## src/rtl/mmio_timer.sv

```systemverilog
// Memory-mapped down-counting timer with an 8-bit prescaler, auto-reload and a level interrupt.
// Answers single-cycle bus reads/writes inside a 16-byte window; read data is zero when idle.
module mmio_timer #(
    parameter logic [31:0] BASE_ADDR  = 32'hFFFF_0000,
    parameter logic [31:0] RESET_LOAD = 32'h0000_0000
) (
    input  logic        clk,
    input  logic        rst,
    input  logic [31:0] addr_bus,
    input  logic [31:0] data_bus_down,
    input  logic        mem_read,
    input  logic        mem_wrt,
    output logic [31:0] data_bus_up,
    output logic        rd_valid,
    output logic        irq
);

    localparam logic [1:0] OFF_CTRL   = 2'd0;
    localparam logic [1:0] OFF_LOAD   = 2'd1;
    localparam logic [1:0] OFF_COUNT  = 2'd2;
    localparam logic [1:0] OFF_STATUS = 2'd3;

    logic        ctrl_en;
    logic        ctrl_auto;
    logic        ctrl_irq_en;
    logic [7:0]  ctrl_div;
    logic [31:0] load_q;
    logic [31:0] count_q;
    logic        exp_q;
    logic [7:0]  pre_q;

    logic        hit;
    logic        wr_en;
    logic        rd_en;
    logic        wr_ctrl;
    logic        wr_load;
    logic        wr_count;
    logic        wr_status;
    logic        tick;
    logic        expire;
    logic [31:0] read_val;
    logic        unused_addr_bits;

    // Byte lanes inside a word are not decoded.
    assign unused_addr_bits = ^addr_bus[1:0];

    assign hit       = (addr_bus[31:4] == BASE_ADDR[31:4]);
    assign wr_en     = hit && mem_wrt;
    assign rd_en     = hit && mem_read && !mem_wrt;
    assign wr_ctrl   = wr_en && (addr_bus[3:2] == OFF_CTRL);
    assign wr_load   = wr_en && (addr_bus[3:2] == OFF_LOAD);
    assign wr_count  = wr_en && (addr_bus[3:2] == OFF_COUNT);
    assign wr_status = wr_en && (addr_bus[3:2] == OFF_STATUS);

    assign tick   = ctrl_en && (pre_q == ctrl_div);
    assign expire = tick && (count_q == 32'd0);

    assign irq = exp_q && ctrl_irq_en;

    always_comb begin
        read_val = 32'd0;
        case (addr_bus[3:2])
            OFF_CTRL:   read_val = {16'd0, ctrl_div, 5'd0, ctrl_irq_en, ctrl_auto, ctrl_en};
            OFF_LOAD:   read_val = load_q;
            OFF_COUNT:  read_val = count_q;
            OFF_STATUS: read_val = {31'd0, exp_q};
            default:    read_val = 32'd0;
        endcase
    end

    // A CTRL write clears the prescaler so a new DIV starts from a full period.
    always_ff @(posedge clk or posedge rst) begin
        if (rst) begin
            pre_q <= 8'd0;
        end else if (wr_ctrl || !ctrl_en || tick) begin
            pre_q <= 8'd0;
        end else begin
            pre_q <= pre_q + 8'd1;
        end
    end

    // A CTRL write overrides the one-shot auto-stop in the same cycle.
    always_ff @(posedge clk or posedge rst) begin
        if (rst) begin
            ctrl_en     <= 1'b0;
            ctrl_auto   <= 1'b0;
            ctrl_irq_en <= 1'b0;
            ctrl_div    <= 8'd0;
        end else if (wr_ctrl) begin
            ctrl_en     <= data_bus_down[0];
            ctrl_auto   <= data_bus_down[1];
            ctrl_irq_en <= data_bus_down[2];
            ctrl_div    <= data_bus_down[15:8];
        end else if (expire && !ctrl_auto) begin
            ctrl_en <= 1'b0;
        end
    end

    always_ff @(posedge clk or posedge rst) begin
        if (rst) begin
            load_q <= RESET_LOAD;
        end else if (wr_load) begin
            load_q <= data_bus_down;
        end
    end

    // Reload uses the LOAD value from before this edge; a bus write to COUNT wins over the tick.
    always_ff @(posedge clk or posedge rst) begin
        if (rst) begin
            count_q <= RESET_LOAD;
        end else if (wr_count) begin
            count_q <= data_bus_down;
        end else if (tick) begin
            if (count_q != 32'd0) begin
                count_q <= count_q - 32'd1;
            end else if (ctrl_auto) begin
                count_q <= load_q;
            end
        end
    end

    // Hardware expiry wins over a write-1-to-clear in the same cycle.
    always_ff @(posedge clk or posedge rst) begin
        if (rst) begin
            exp_q <= 1'b0;
        end else if (expire) begin
            exp_q <= 1'b1;
        end else if (wr_status && data_bus_down[0]) begin
            exp_q <= 1'b0;
        end
    end

    // Response: rd_valid is high for exactly the one cycle after an accepted read and carries
    // the register value seen before that edge; there is no ready, the CPU must take it then.
    always_ff @(posedge clk or posedge rst) begin
        if (rst) begin
            data_bus_up <= 32'd0;
            rd_valid    <= 1'b0;
        end else if (rd_en) begin
            data_bus_up <= read_val;
            rd_valid    <= 1'b1;
        end else begin
            data_bus_up <= 32'd0;
            rd_valid    <= 1'b0;
        end
    end

endmodule

```

## config.mk

```make
export PLATFORM = ihp-sg13g2
export DESIGN_NAME = mmio_timer
export DESIGN_NICKNAME = d
export VERILOG_FILES = /design/src/rtl/mmio_timer.sv
export SDC_FILE = /design/constraint.sdc
export NUM_CORES = 1
export LEC_CHECK = 0
export ABC_AREA = 1
export BUFFER_PORTS_ARGS = -buffer_cell sg13g2_buf_4
export CAP_MARGIN = 20
export CORE_UTILIZATION = 40
export DETAILED_ROUTE_END_ITERATION = 8
export GPL_ROUTABILITY_DRIVEN = 0
export PLACE_DENSITY = 0.62
export SLEW_MARGIN = 20
export SYNTH_ARGS = -nofsm -noshare
export SYNTH_HDL_FRONTEND = slang
export SYNTH_SLANG_ARGS = --single-unit
```

## constraint.sdc

```tcl
create_clock -name clk -period 2.4 [get_ports clk]
set_input_delay 0 -clock clk [delete_from_list [all_inputs] [get_ports clk]]
set_output_delay 0 -clock clk [all_outputs]
set_load 0.05 [all_outputs]
```

Word level (Yosys, flattened, before mapping)

Cells that the tools add are included.

Flip-flop bits (word level): 117
Output and inout port bits: 34
Input port bits: 68
Logic and storage cells: 54

Equal/unequal tests: 5
$add $sub $neg: 2
Reductions and logical operators: 25
Muxes and demuxes: 12

Operator list:

| cell                                                 | count |
|---|---|
| 2-to-1 mux 32 bit                                    | 5 |
| one-hot mux 32 bit (4 select lines)                  | 1 |
| logical NOT 32 bit                                   | 1 |
| nonzero test 32 bit                                  | 1 |
| subtractor 32 x 1 -> 32 bit (second input constant)  | 1 |
| equality test 28 bit (second input constant)         | 1 |
| logical AND 1 bit                                    | 12 |
| adder 8 x 1 -> 8 bit (second input constant)         | 1 |
| equality test 8 bit                                  | 1 |
| 2-to-1 mux 8 bit                                     | 1 |
| nonzero test 2 bit                                   | 3 |
| 2-to-1 mux 1 bit                                     | 5 |
| equality test 2 bit (second input constant)          | 2 |
| logical NOT 1 bit                                    | 3 |
| nonzero test 3 bit                                   | 1 |
| equality test 2 x 1 -> 1 bit (second input constant) | 1 |
| logical NOT 2 bit                                    | 1 |
| logical OR 1 bit                                     | 2 |
| AND reduction 2 bit                                  | 1 |

Longest topological paths before layout

Gate-level depths: netlist of run 1.

Depth in word-level cells: 6
Gate-level depth with buffers: 15
Depth with buffers taken out: 14

Worst setup path after synthesis of run 1

OpenSTA, ideal clock, no wires.

Kind: register -> register
From: reg count_q[0]
To: reg count_q[5]
Cell stages (with the launch flop): 14
Period minus slack after synthesis: 2.176 ns
Setup slack: 0.224 ns
Setup time: 0.117 ns
Data required time: 2.283 ns
Arrival time: 2.060 ns
Buffers on the path: 2
Cell sequence: dfrbpq_1 -> buf_4 -> nor2_2 -> nand4_1 -> nor3_2 -> nand4_1 -> nor3_2 -> nand4_1 -> nor3_2 -> nand3_1 -> a21oi_2 -> buf_8 -> nand2_1 -> nand2_1

Word-level cells in the longest chain between the ends: 4
Elaborated cells between the ends (all ways): 7
Classes of those cells: add/sub (1); mux (3); reduce/logical (3)

RTL lines:

| what                                                                      | RTL line | RTL |
|---|---|---|
| start, declared                                                           | 28       | `logic [31:0] count_q;` |
| start signal, assigned                                                    | 112      | `count_q <= data_bus_down;` |
| start signal, assigned                                                    | 115      | `count_q <= count_q - 32'd1;` |
| start signal, assigned                                                    | 117      | `count_q <= load_q;` |
| subtractor 32 x 1 -> 32 bit / nonzero test 32 bit (equally long branches) | 115, 114 |  |
| 2-to-1 mux 32 bit                                                         | 114      | `if (count_q != 32'd0) begin` |
| 2-to-1 mux 32 bit                                                         | 113      | `end else if (tick) begin` |
| 2-to-1 mux 32 bit                                                         | 111      | `end else if (wr_count) begin` |

Several ways; a longest one is shown, not always the timed one. The select of a mux whose other input is x is not followed.
A chain may end at the register's enable or synchronous reset.

Worst setup path after layout of run 1

From: reg count_q[0]
To: reg count_q[27]

Same word-level chain as after synthesis.

==> results.yml, run 1 <==
placement:
  pre_cts_slack_ns: 0.364
  dp_hpwl_um: 19100
  io_buffers: 99
die:
  die_w_um: 202
  core-area_um2: 27100
  initial_core_util_pct: 41.2
  taps: 0
  ios: 102
  die_height_um: 202
  die_area_um2: 40800
  row_count: 43
critical_path:
  crit_path_max_fanout: 8
  start_kind: "flop"
  path_class: "reg2reg"
  slowest_delay_ns: 0.25
  reg2reg_from: "count_q[0]"
  reg2reg_slack_ns: 0.37
  end_kind: "flop"
  arrival_ns: 2.28
  cp_cell_sequence: "nor2_2, nand4_1, nor3_2, nand4_1, nor3_2, nand4_1, nor3_2, buf_1, buf_2, buf_2, nand3_1, nand3_1, nand2_1, nand2_1, nand2_1"
  reg2reg_to: "count_q[27]"
  critical_path.slowest_cell: "dfrbpq_1"
  reg2regPathDepth: 15
  crit_required_ns: 2.65
route:
  drtAntennaViolNets: 0
  wl_per_cell_um: 25.1
  first_pass_iters: 4
  drtIter0Drc: 317
  viasPerCell: 5.84
  drc: 0
  vias: 5817
  totalWireLength_um: 25000
synthesis:
  yosysTopAreaCell: "dfrbpq_1"
  synth_area_per_cell_um2: 14.8
  yosys_warnings: 1
  synth_area_leaders: "dfrbpq_1 (51%), nand2_1 (15%), nor2_1 (4.2%)"
  seq_area_frac_synth_pct: 51.5
  synth_top_flop_cell: "dfrbpq_1"
  syn-cell-area_um2: 11100
  syn_inst: 753
  ys_types: 28
  synth_top_area_share_pct: 51.5
  syn_nets: 821
  synth-seq-cells: 117
global_routing:
  grt_pass1_vias: 6025
  overflow: 0
  grt_max_degree: 17
  antenna_found_initial: 0
  grt_pass1_wl_um: 40000
  grt_use_total_pct: 8.33
sta:
  hold_viol: 0
  rsz0062_at_grt: "false"
  slew_headroom_pct: 84.9
  fin_crit_ns: 2.03
  setup_viol: 0
  drv_fanout: 1
  max_slew.worst_pin.slew_ns: 0.378
  fin_skew_ns: 0.00683
  slew_violations: 0
  final.setup.tns_ns: 0
  finalCritPeriodShare_pct: 84.6
  setup_ws_ns: 0.370
  max_freq_mhz: 493
pwr:
  p_per_area_nw_per_um2: 365
  ir_drop_v: 0.0107
  p_leak_nw: 849
clock_network:
  cts_tree: "built"
  cts_buffer_depth: 3
  numClockSinks: 117
  clock_latency_ns: 0.37
  numCtsBuffers: 49
  cts_hold_buf: 38
  ctsResizeCount: 0
  cts_root_buffer: "buf_8"
  clkTransAtPathRegs_ns: 0.02
  postCtsSetupBuffers: 0
  cts_htree_levels: 5
final_layout:
  layout-drive-gt1-share_pct: 17.1
  mostFrequentLayoutCells: "nand2_1 (226), dfrbpq_1 (117), buf_4 (106), inv_1 (79), nor2_1 (65)"
  final_nets: 1055
  fillers: 1528
  seq_area_um2: 5730
  num_antenna_cells: 0
  final_common_cell: "nand2_1"
  multiInputGateArea_um2: 4750
  synthToLayoutAreaGrowth_pct: 35.9
run_status:
  failed_checks: "max-fanout violations"
  status: "complete, but fails checks"
job:
  cap_violations: 0
min_path:
  hp-class: "in2async"
layout make-up:
| class | count | share of cell area, % |
|---|---|---|
| Inverter | 68 | 2.44 |
| Multi-Input combinational cell | 535 | 31.4 |
| Clock inverter | 11 | 0.395 |
| Timing Repair Buffer | 216 | 18.0 |
| Sequential cell | 117 | 37.8 |
| Clock buffer | 49 | 9.93 |
worst max-delay path: cells and delay by family, from the launching register on:
family        cells  cell delay [ns]
buf+inv           3             0.40
simple gates     12             1.25
flops             1             0.25
report_power, final:
group	internal [mW]	switching [mW]	total (mW)
Sequential	2.60	0.00000207	2.60
Combinational	0.0925	0.0749	0.168
Clock	1.99	0.778	2.76
Total	4.68	0.853	5.53
how the worst max path moves through the flow:
| stage | depth (start not counted) | from | end | slack, ns |
|---|---|---|---|---|
| detailed placement | 15 | count_q[0] | count_q[27] | 0.36 |
| global route | 15 | count_q[0] | count_q[27] | 0.13 |
| finish | 15 | count_q[0] | count_q[27] | 0.37 |
| floorplan | 1 | rst | count_q[0] | 0.19 |
| CTS | 15 | count_q[0] | count_q[27] | 0.35 |
| global placement | 14 | count_q[0] | count_q[31] | 0.37 |
per-layer routing:
metal | GRT usage [%] | share of wire [%] | wire length, um | up-vias
Metal1 | - | - | - | 3034
Metal2 | 21.5 | 54 | 13500 | 2659
Metal5 | 0 | 0 | 0 | -
Metal3 | 12.7 | 43 | 10800 | 124
Metal4 | 0.0757 | 2.8 | 691 | 0
cell families after synthesis:
group,after synthesis,synth area share [%]
DFF,117,51.5
AOI/OAI and AO/OA,107,9.44
xor gates and xnor gates,12,1.56
muxes,24,3.91
and+or+nand+nor,392,27.8
buffers and inverters,101,5.88
flip-flops by register name, summed over array words and instances, names as in the netlist:
register / count
data_bus_up: 32
load_q: 32
ctrl_en: 1
count_q: 32
ctrl_auto: 1
pre_q: 8
exp_q: 1
ctrl_irq_en: 1
rd_valid: 1
ctrl_div: 8
per-stage QoR:
| step | utilization [%] | instances | hold WS [ns] | cell area (um2) | power (mW) |
|---|---|---|---|---|---|
| 2_1_floorplan | - | 753 | 0.0994 | 11100 | 2.67 |
| 3_3_place_gp | 47.9 | 898 | 0.183 | 13000 | 2.75 |
| 3_5_place_dp | 47.9 | 898 | 0.182 | 13000 | 2.75 |
| 4_1_cts | 55.9 | 996 | 0.0208 | 15100 | 5.56 |
| 5_1_grt | 55.9 | 996 | 0.0347 | 15100 | 5.68 |
| 6_report | 55.9 | 996 | 0.00687 | 15100 | 5.53 |
cell usage after synthesis, types with 2 or more instances:
| master | count |
|---|---|
| buf_8 | 2 |
| nand2b_1 | 8 |
| inv_1 | 68 |
| dfrbpq_1 | 117 |
| buf_1 | 27 |
| nor2_1 | 65 |
| nand4_1 | 7 |
| a21oi_1 | 23 |
| nor2b_1 | 9 |
| a21o_1 | 4 |
| nand2_2 | 2 |
| nor3_2 | 3 |
| nand2_1 | 226 |
| mux2_1 | 24 |
| or2_1 | 2 |
| o21ai_1 | 45 |
| nand3_1 | 40 |
| a22oi_1 | 34 |
| xnor2_1 | 6 |
| nor4_1 | 11 |
| xor2_1 | 6 |
| nor3_1 | 16 |
| buf_2 | 3 |
Note: power is estimated with default switching activity, not from simulation.
==> run 2, diff against run 1 <==
--- a/config.mk
+++ b/config.mk
@@ -5,13 +5,13 @@
 export SDC_FILE = /design/constraint.sdc
 export NUM_CORES = 1
 export LEC_CHECK = 0
-export ABC_AREA = 1
+export ABC_AREA = 0
 export BUFFER_PORTS_ARGS = -buffer_cell sg13g2_buf_4
 export CAP_MARGIN = 20
 export CORE_UTILIZATION = 40
 export DETAILED_ROUTE_END_ITERATION = 8
 export GPL_ROUTABILITY_DRIVEN = 0
-export PLACE_DENSITY = 0.62
+export PLACE_DENSITY = 0.6
 export SLEW_MARGIN = 20
 export SYNTH_ARGS = -nofsm -noshare
 export SYNTH_HDL_FRONTEND = slang
==> constraint.sdc (replaced) <==
create_clock -name clk -period 2 [get_ports clk]
set_input_delay 0 -clock clk [delete_from_list [all_inputs] [get_ports clk]]
set_output_delay 0 -clock clk [all_outputs]
set_load 0.05 [all_outputs]
==> results.yml, run 2 <==
pwr:
  swShare_pct: 15.4
  p_seq_share_pct: 46.9
  p_per_area_nw_per_um2: 451
  combPwrFrac_pct: 3.2
  ir_drop_v: 0.00562
  p_leak_nw: 868
  power_frac_clock_pct: 49.9
  internal_power_mw: 5.62
  p_sw_mw: 1.02
global_routing:
  overflow: 0
  grt_pass1_wl_um: 39300
  use_metal3_pct: 13.0
  grt_max_degree: 17
  grt_pass1_vias: 5667
  antenna_found_initial: 0
  top_usage_layer: "Metal2"
  metal4_usage_pct: 0.189
  grt_use_total_pct: 8.60
  metal2_usage_pct: 22.2
sta:
  fin_crit_ns: 1.83
  finalCritPeriodShare_pct: 91.5
  hold_viol: 0
  drv_fanout: 1
  setup_viol: 0
  rsz0062_at_grt: "false"
  max_slew.worst_pin.slew_ns: 0.404
  max_freq_mhz: 546
  final.setup.tns_ns: 0
  slew_violations: 0
  fin_skew_ns: 0.0354
  slew_headroom_pct: 83.9
critical_path:
  critical_path.startpoint: "count_q[9]"
  reg2reg_from: "count_q[9]"
  path_class: "reg2reg"
  crit_required_ns: 2.25
  arrival_ns: 2.08
  start_kind: "flop"
  end_kind: "flop"
  crit_path_max_fanout: 8
clock_network:
  ctsResizeCount: 0
  cts_htree_levels: 5
  clkTransAtPathRegs_ns: 0.02
  cts_buffer_depth: 3
  postCtsSetupBuffers: 0
  numClockSinks: 117
  cts_root_buffer: "buf_8"
  cts_hold_buf: 36
  numCtsBuffers: 49
  cts_tree: "built"
  clock_latency_ns: 0.38
synthesis:
  yosysMostFrequentCell: "dfrbpq_1"
  syn_nets: 687
  synth_area_per_cell_um2: 17.7
  synth_common_cells: "dfrbpq_1 (117), nor2_1 (67), mux2_1 (51)"
  yosysTopAreaCell: "dfrbpq_1"
  syn_inst: 619
  synth_top_area_share_pct: 52.4
  syn-cell-area_um2: 10900
  ys_types: 33
  synth-seq-cells: 117
  synth_top_flop_cell: "dfrbpq_1"
  seq_area_frac_synth_pct: 52.4
  synth_area_leaders: "dfrbpq_1 (52%), mux2_1 (8.5%), a22oi_1 (4.6%)"
  yosys_warnings: 1
final_layout:
  final_area_um2: 14700
  layout-drive-gt1-share_pct: 19.4
  seq_area_um2: 5730
  mostFrequentLayoutCells: "dfrbpq_1 (117), buf_4 (99), buf_1 (73), nor2_1 (67), mux2_1 (51)"
  synthToLayoutAreaGrowth_pct: 34.7
  num_antenna_cells: 0
  top_regs: "count_q (32), data_bus_up (32), load_q (32)"
  final_core_util_pct: 54.9
  final_nets: 905
  fillers: 1469
  final_common_cell: "dfrbpq_1"
  multiInputGateArea_um2: 4660
route:
  drtAntennaViolNets: 0
  drc: 0
  first_pass_iters: 5
  wl_per_cell_um: 29.9
  vias: 5415
  viasPerCell: 6.40
  drtIter0Drc: 258
  totalWireLength_um: 25300
die:
  die_w_um: 200
  taps: 0
  ios: 102
  die_area_um2: 40200
  row_count: 43
  die_height_um: 200
  core-area_um2: 26800
  initial_core_util_pct: 40.8
placement:
  io_buffers: 99
  dp_hpwl_um: 19500
  placed_area_um2: 12600
min_path:
  hp-class: "in2async"
run_status:
  failed_checks: "max-fanout violations"
  status: "complete, but fails checks"
job:
  cap_violations: 0
## run 2: cell count changes in the layout (fill, tap and decap cells not counted), moves of 10 or more
cell     previous run  this run
nand2_1           226        30
a22oi_1            34        46
nand4_1             7        20
inv_1              79        37
mux2_1             24        51
and2_1              1        15
nand3_1            40        30
o21ai_1            45        26
## run 2: path summary, 6_finish.rpt
| check | to | slack [ns] | cells after the start |
|---|---|---|---|
| max | count_q[11] | 0.17 | 8 |
| min | pre_q[4] | 0.09 | 3 |
| max reg2reg | count_q[11] | 0.17 | 8 |
| min reg2reg | ctrl_div[7] | 0.31 | 2 |
| max in group asynchronous | data_bus_up[27] | 1.39 | 5 |
| min in group clk | count_q[4] | 0.15 | 6 |
## run 2: cells by family (layout without fill, tap and decap cells)
| logic type | after synthesis | in the layout | share of synthesized area [%] |
|---|---|---|---|
| flops | 117 | 117 | 52.4 |
| simple gates | 237 | 237 | 19.9 |
| compound gates | 117 | 117 | 11.2 |
| mux | 52 | 52 | 8.80 |
| xor+xnor | 20 | 20 | 2.65 |
| buf+inv | 76 | 303 | 5.11 |
## run 2: critical path, cell delays in order (launching register included)
cell and delay, ns:
dfrbpq_1 0.21, nor4_1 0.29, nand4_1 0.16, buf_1 0.18, or4_1 0.37, buf_1 0.15, a21o_1 0.12, a221oi_1 0.16
a21oi_1 0.06
## run 2: cell type report
| class | count | share of cell area (%) |
|---|---|---|
| clock buffer | 49 | 10.2 |
| clock inverter | 11 | 0.406 |
| inverter | 27 | 1.01 |
| multi-input combinational | 426 | 31.6 |
| sequential | 117 | 38.9 |
| timing repair buffer | 216 | 17.9 |
## run 2: power by group through the flow
stage,clock (mW),sequential [mW],combinational [mW]
floorplan,0,3.14,0.0576
global placement,0,3.14,0.163
detailed placement,0,3.14,0.166
CTS,3.35,3.12,0.211
global route,3.49,3.12,0.224
finish,3.32,3.12,0.210
## run 2: through the flow
| step | cells | setup slack (ns) | power [mW] | hold WS [ns] |
|---|---|---|---|---|
| finish | 846 | 0.170 | 6.65 | 0.0886 |
| detailed placement | 750 | 0.203 | 3.31 | 0.176 |
| floorplan | 619 | 0.522 | 3.20 | 0.0956 |
| global route | 846 | 0.0497 | 6.83 | 0.0483 |
| CTS | 846 | 0.188 | 6.68 | 0.0725 |
| global placement | 750 | 0.250 | 3.30 | 0.174 |
## run 2: routing by layer
| metal | wire, um | part of all wire, % |
|---|---|---|
| Metal4 | 764 | 3.0 |
| Metal2 | 13800 | 55 |
| Metal5 | 0 | 0 |
| Metal3 | 10700 | 42 |
==> run 3, diff against run 2 <==
--- a/config.mk
+++ b/config.mk
@@ -12,6 +12,7 @@
 export DETAILED_ROUTE_END_ITERATION = 8
 export GPL_ROUTABILITY_DRIVEN = 0
 export PLACE_DENSITY = 0.6
+export SETUP_SLACK_MARGIN = 0.5
 export SLEW_MARGIN = 20
 export SYNTH_ARGS = -nofsm -noshare
 export SYNTH_HDL_FRONTEND = slang
==> constraint.sdc (replaced) <==
create_clock -name clk -period 2.3 [get_ports clk]
set_input_delay 0 -clock clk [delete_from_list [all_inputs] [get_ports clk]]
set_output_delay 0 -clock clk [all_outputs]
set_load 0.05 [all_outputs]
==> results.yml, run 3 (same netlist as run 2, synthesis figures left out) <==
clock_network:
  cts_buffer_depth: 3
  clkTransAtPathRegs_ns: 0.03
  cts_htree_levels: 5
  numCtsBuffers: 49
  cts_tree: "built"
  cts_root_buffer: "buf_8"
  clock_latency_ns: 0.37
  numClockSinks: 117
min_path:
  hp-class: "in2reg"
global_routing:
  grt_pass1_vias: 5574
  grt_pass1_wl_um: 38600
  grt_use_total_pct: 8.46
  overflow: 0
  antenna_found_initial: 0
  grt_max_degree: 17
placement:
  dp_cells: 735
  io_buffers: 99
  placed_area_um2: 12500
  dp_hpwl_um: 19200
route:
  wl_per_cell_um: 29.4
  drc: 0
  vias: 5370
  drtAntennaViolNets: 0
  totalWireLength_um: 24800
  drtIter0Drc: 291
  first_pass_iters: 4
  viasPerCell: 6.38
sta:
  slew_headroom_pct: 79.1
  max_slew.worst_pin.slew_ns: 0.525
  hold_viol: 0
  final.setup.tns_ns: 0
  max_freq_mhz: 600
  slew_violations: 0
  whs_ns: 0.0803
  drv_fanout: 1
  setup_viol: 0
  fin_crit_ns: 1.67
  rsz0062_at_grt: "false"
  finalCritPeriodShare_pct: 72.4
  fin_skew_ns: 0.0121
pwr:
  p_seq_share_pct: 47.0
  p_per_area_nw_per_um2: 391
  swShare_pct: 15.3
  combPwrFrac_pct: 3.1
  internal_power_mw: 4.89
  ir_drop_v: 0.0106
  p_leak_nw: 862
  power_frac_clock_pct: 49.9
  p_sw_mw: 0.882
critical_path:
  crit_required_ns: 2.54
  path_class: "reg2reg"
  start_kind: "flop"
  crit_path_max_fanout: 8
  end_kind: "flop"
  arrival_ns: 1.91
die:
  taps: 0
  row_count: 43
  core-area_um2: 26800
  initial_core_util_pct: 40.8
  die_w_um: 200
  die_area_um2: 40200
  die_height_um: 200
  ios: 102
final_layout:
  mostFrequentLayoutCells: "dfrbpq_1 (117), buf_4 (103), nor2_1 (67), buf_1 (67), mux2_1 (51)"
  final_common_cell: "dfrbpq_1"
  final_nets: 901
  layout-drive-gt1-share_pct: 19.8
  top_regs: "count_q (32), data_bus_up (32), load_q (32)"
  num_antenna_cells: 0
  final_area_um2: 14800
  stdcell_count: 842
  synthToLayoutAreaGrowth_pct: 34.8
job:
  cap_violations: 0
run_status:
  failed_checks: "max-fanout violations"
  status: "complete, but fails checks"
run 3: changes by cell type in the layout (fill, tap and decap cells not counted):
cell and change:
buf_1 -6, buf_4 +4, buf_8 -1, buf_2 -2
nor4_2 +2, dlygate4sd3_1 +1, nor4_1 -2
run 3: per-layer routing:
layer	global-route usage (%)	routed length, um
Metal3	13.1	10600
Metal4	0.0777	797
Metal2	21.5	13400
Metal5	0	0
run 3: worst paths after layout:
kind | slack (ns) | startpoint | end | cells past startpoint
max in group asynchronous | 1.25 | rst | count_q[17] | 6
setup reg to reg | 0.63 | pre_q[5] | count_q[17] | 8
hold reg to reg | 0.32 | ctrl_div[7] | ctrl_div[7] | 2
min in group asynchronous | 0.28 | rst | data_bus_up[0] | 3
hold / removal | 0.08 | addr_bus[21] | count_q[2] | 7
setup / recovery | 0.63 | pre_q[5] | count_q[17] | 8
run 3: repair_timing:
item,4_1_cts,5_1_grt
endpoints found under the setup margin,17,14
pin swaps,2,3
setup buffers,5,5
gates resized for setup,1,2
hold buffers,37,0
hold endpoints to repair,85,0
run 3: cell type report:
type | count | area (um2)
clock buffer | 49 | 1500
clock inverter | 11 | 59.9
fill | 1499 | 12100
inverter | 27 | 149
multi-input combinational | 426 | 4680
sequential | 117 | 5730
timing repair buffer | 212 | 2630
run 3: metrics by stage:
stage               power, mW  utilization (%)  setup WS [ns]
CTS                      5.79             54.8          0.513
global route             5.91             55.0          0.507
finish                   5.77             55.0          0.635
floorplan                2.78                -          0.822
detailed placement       2.87             46.5          0.379
global placement         2.87             46.5          0.410
run 3: critical path, stage by stage (launching register included):
cell and delay (ns):
dfrbpq_1 0.23, xnor2_1 0.12, nand4_1 0.13, buf_4 0.11
buf_1 0.08, or3_1 0.28, nor2_1 0.35, nand2b_1 0.13
o21ai_1 0.10
run 3: power by group through the flow:
stage / logic [mW] / clock network [mW] / registers, mW
floorplan: 0.0501 / 0 / 2.73
global placement: 0.140 / 0 / 2.73
detailed placement: 0.142 / 0 / 2.73
CTS: 0.183 / 2.90 / 2.71
global route: 0.195 / 3.01 / 2.71
finish: 0.181 / 2.88 / 2.71
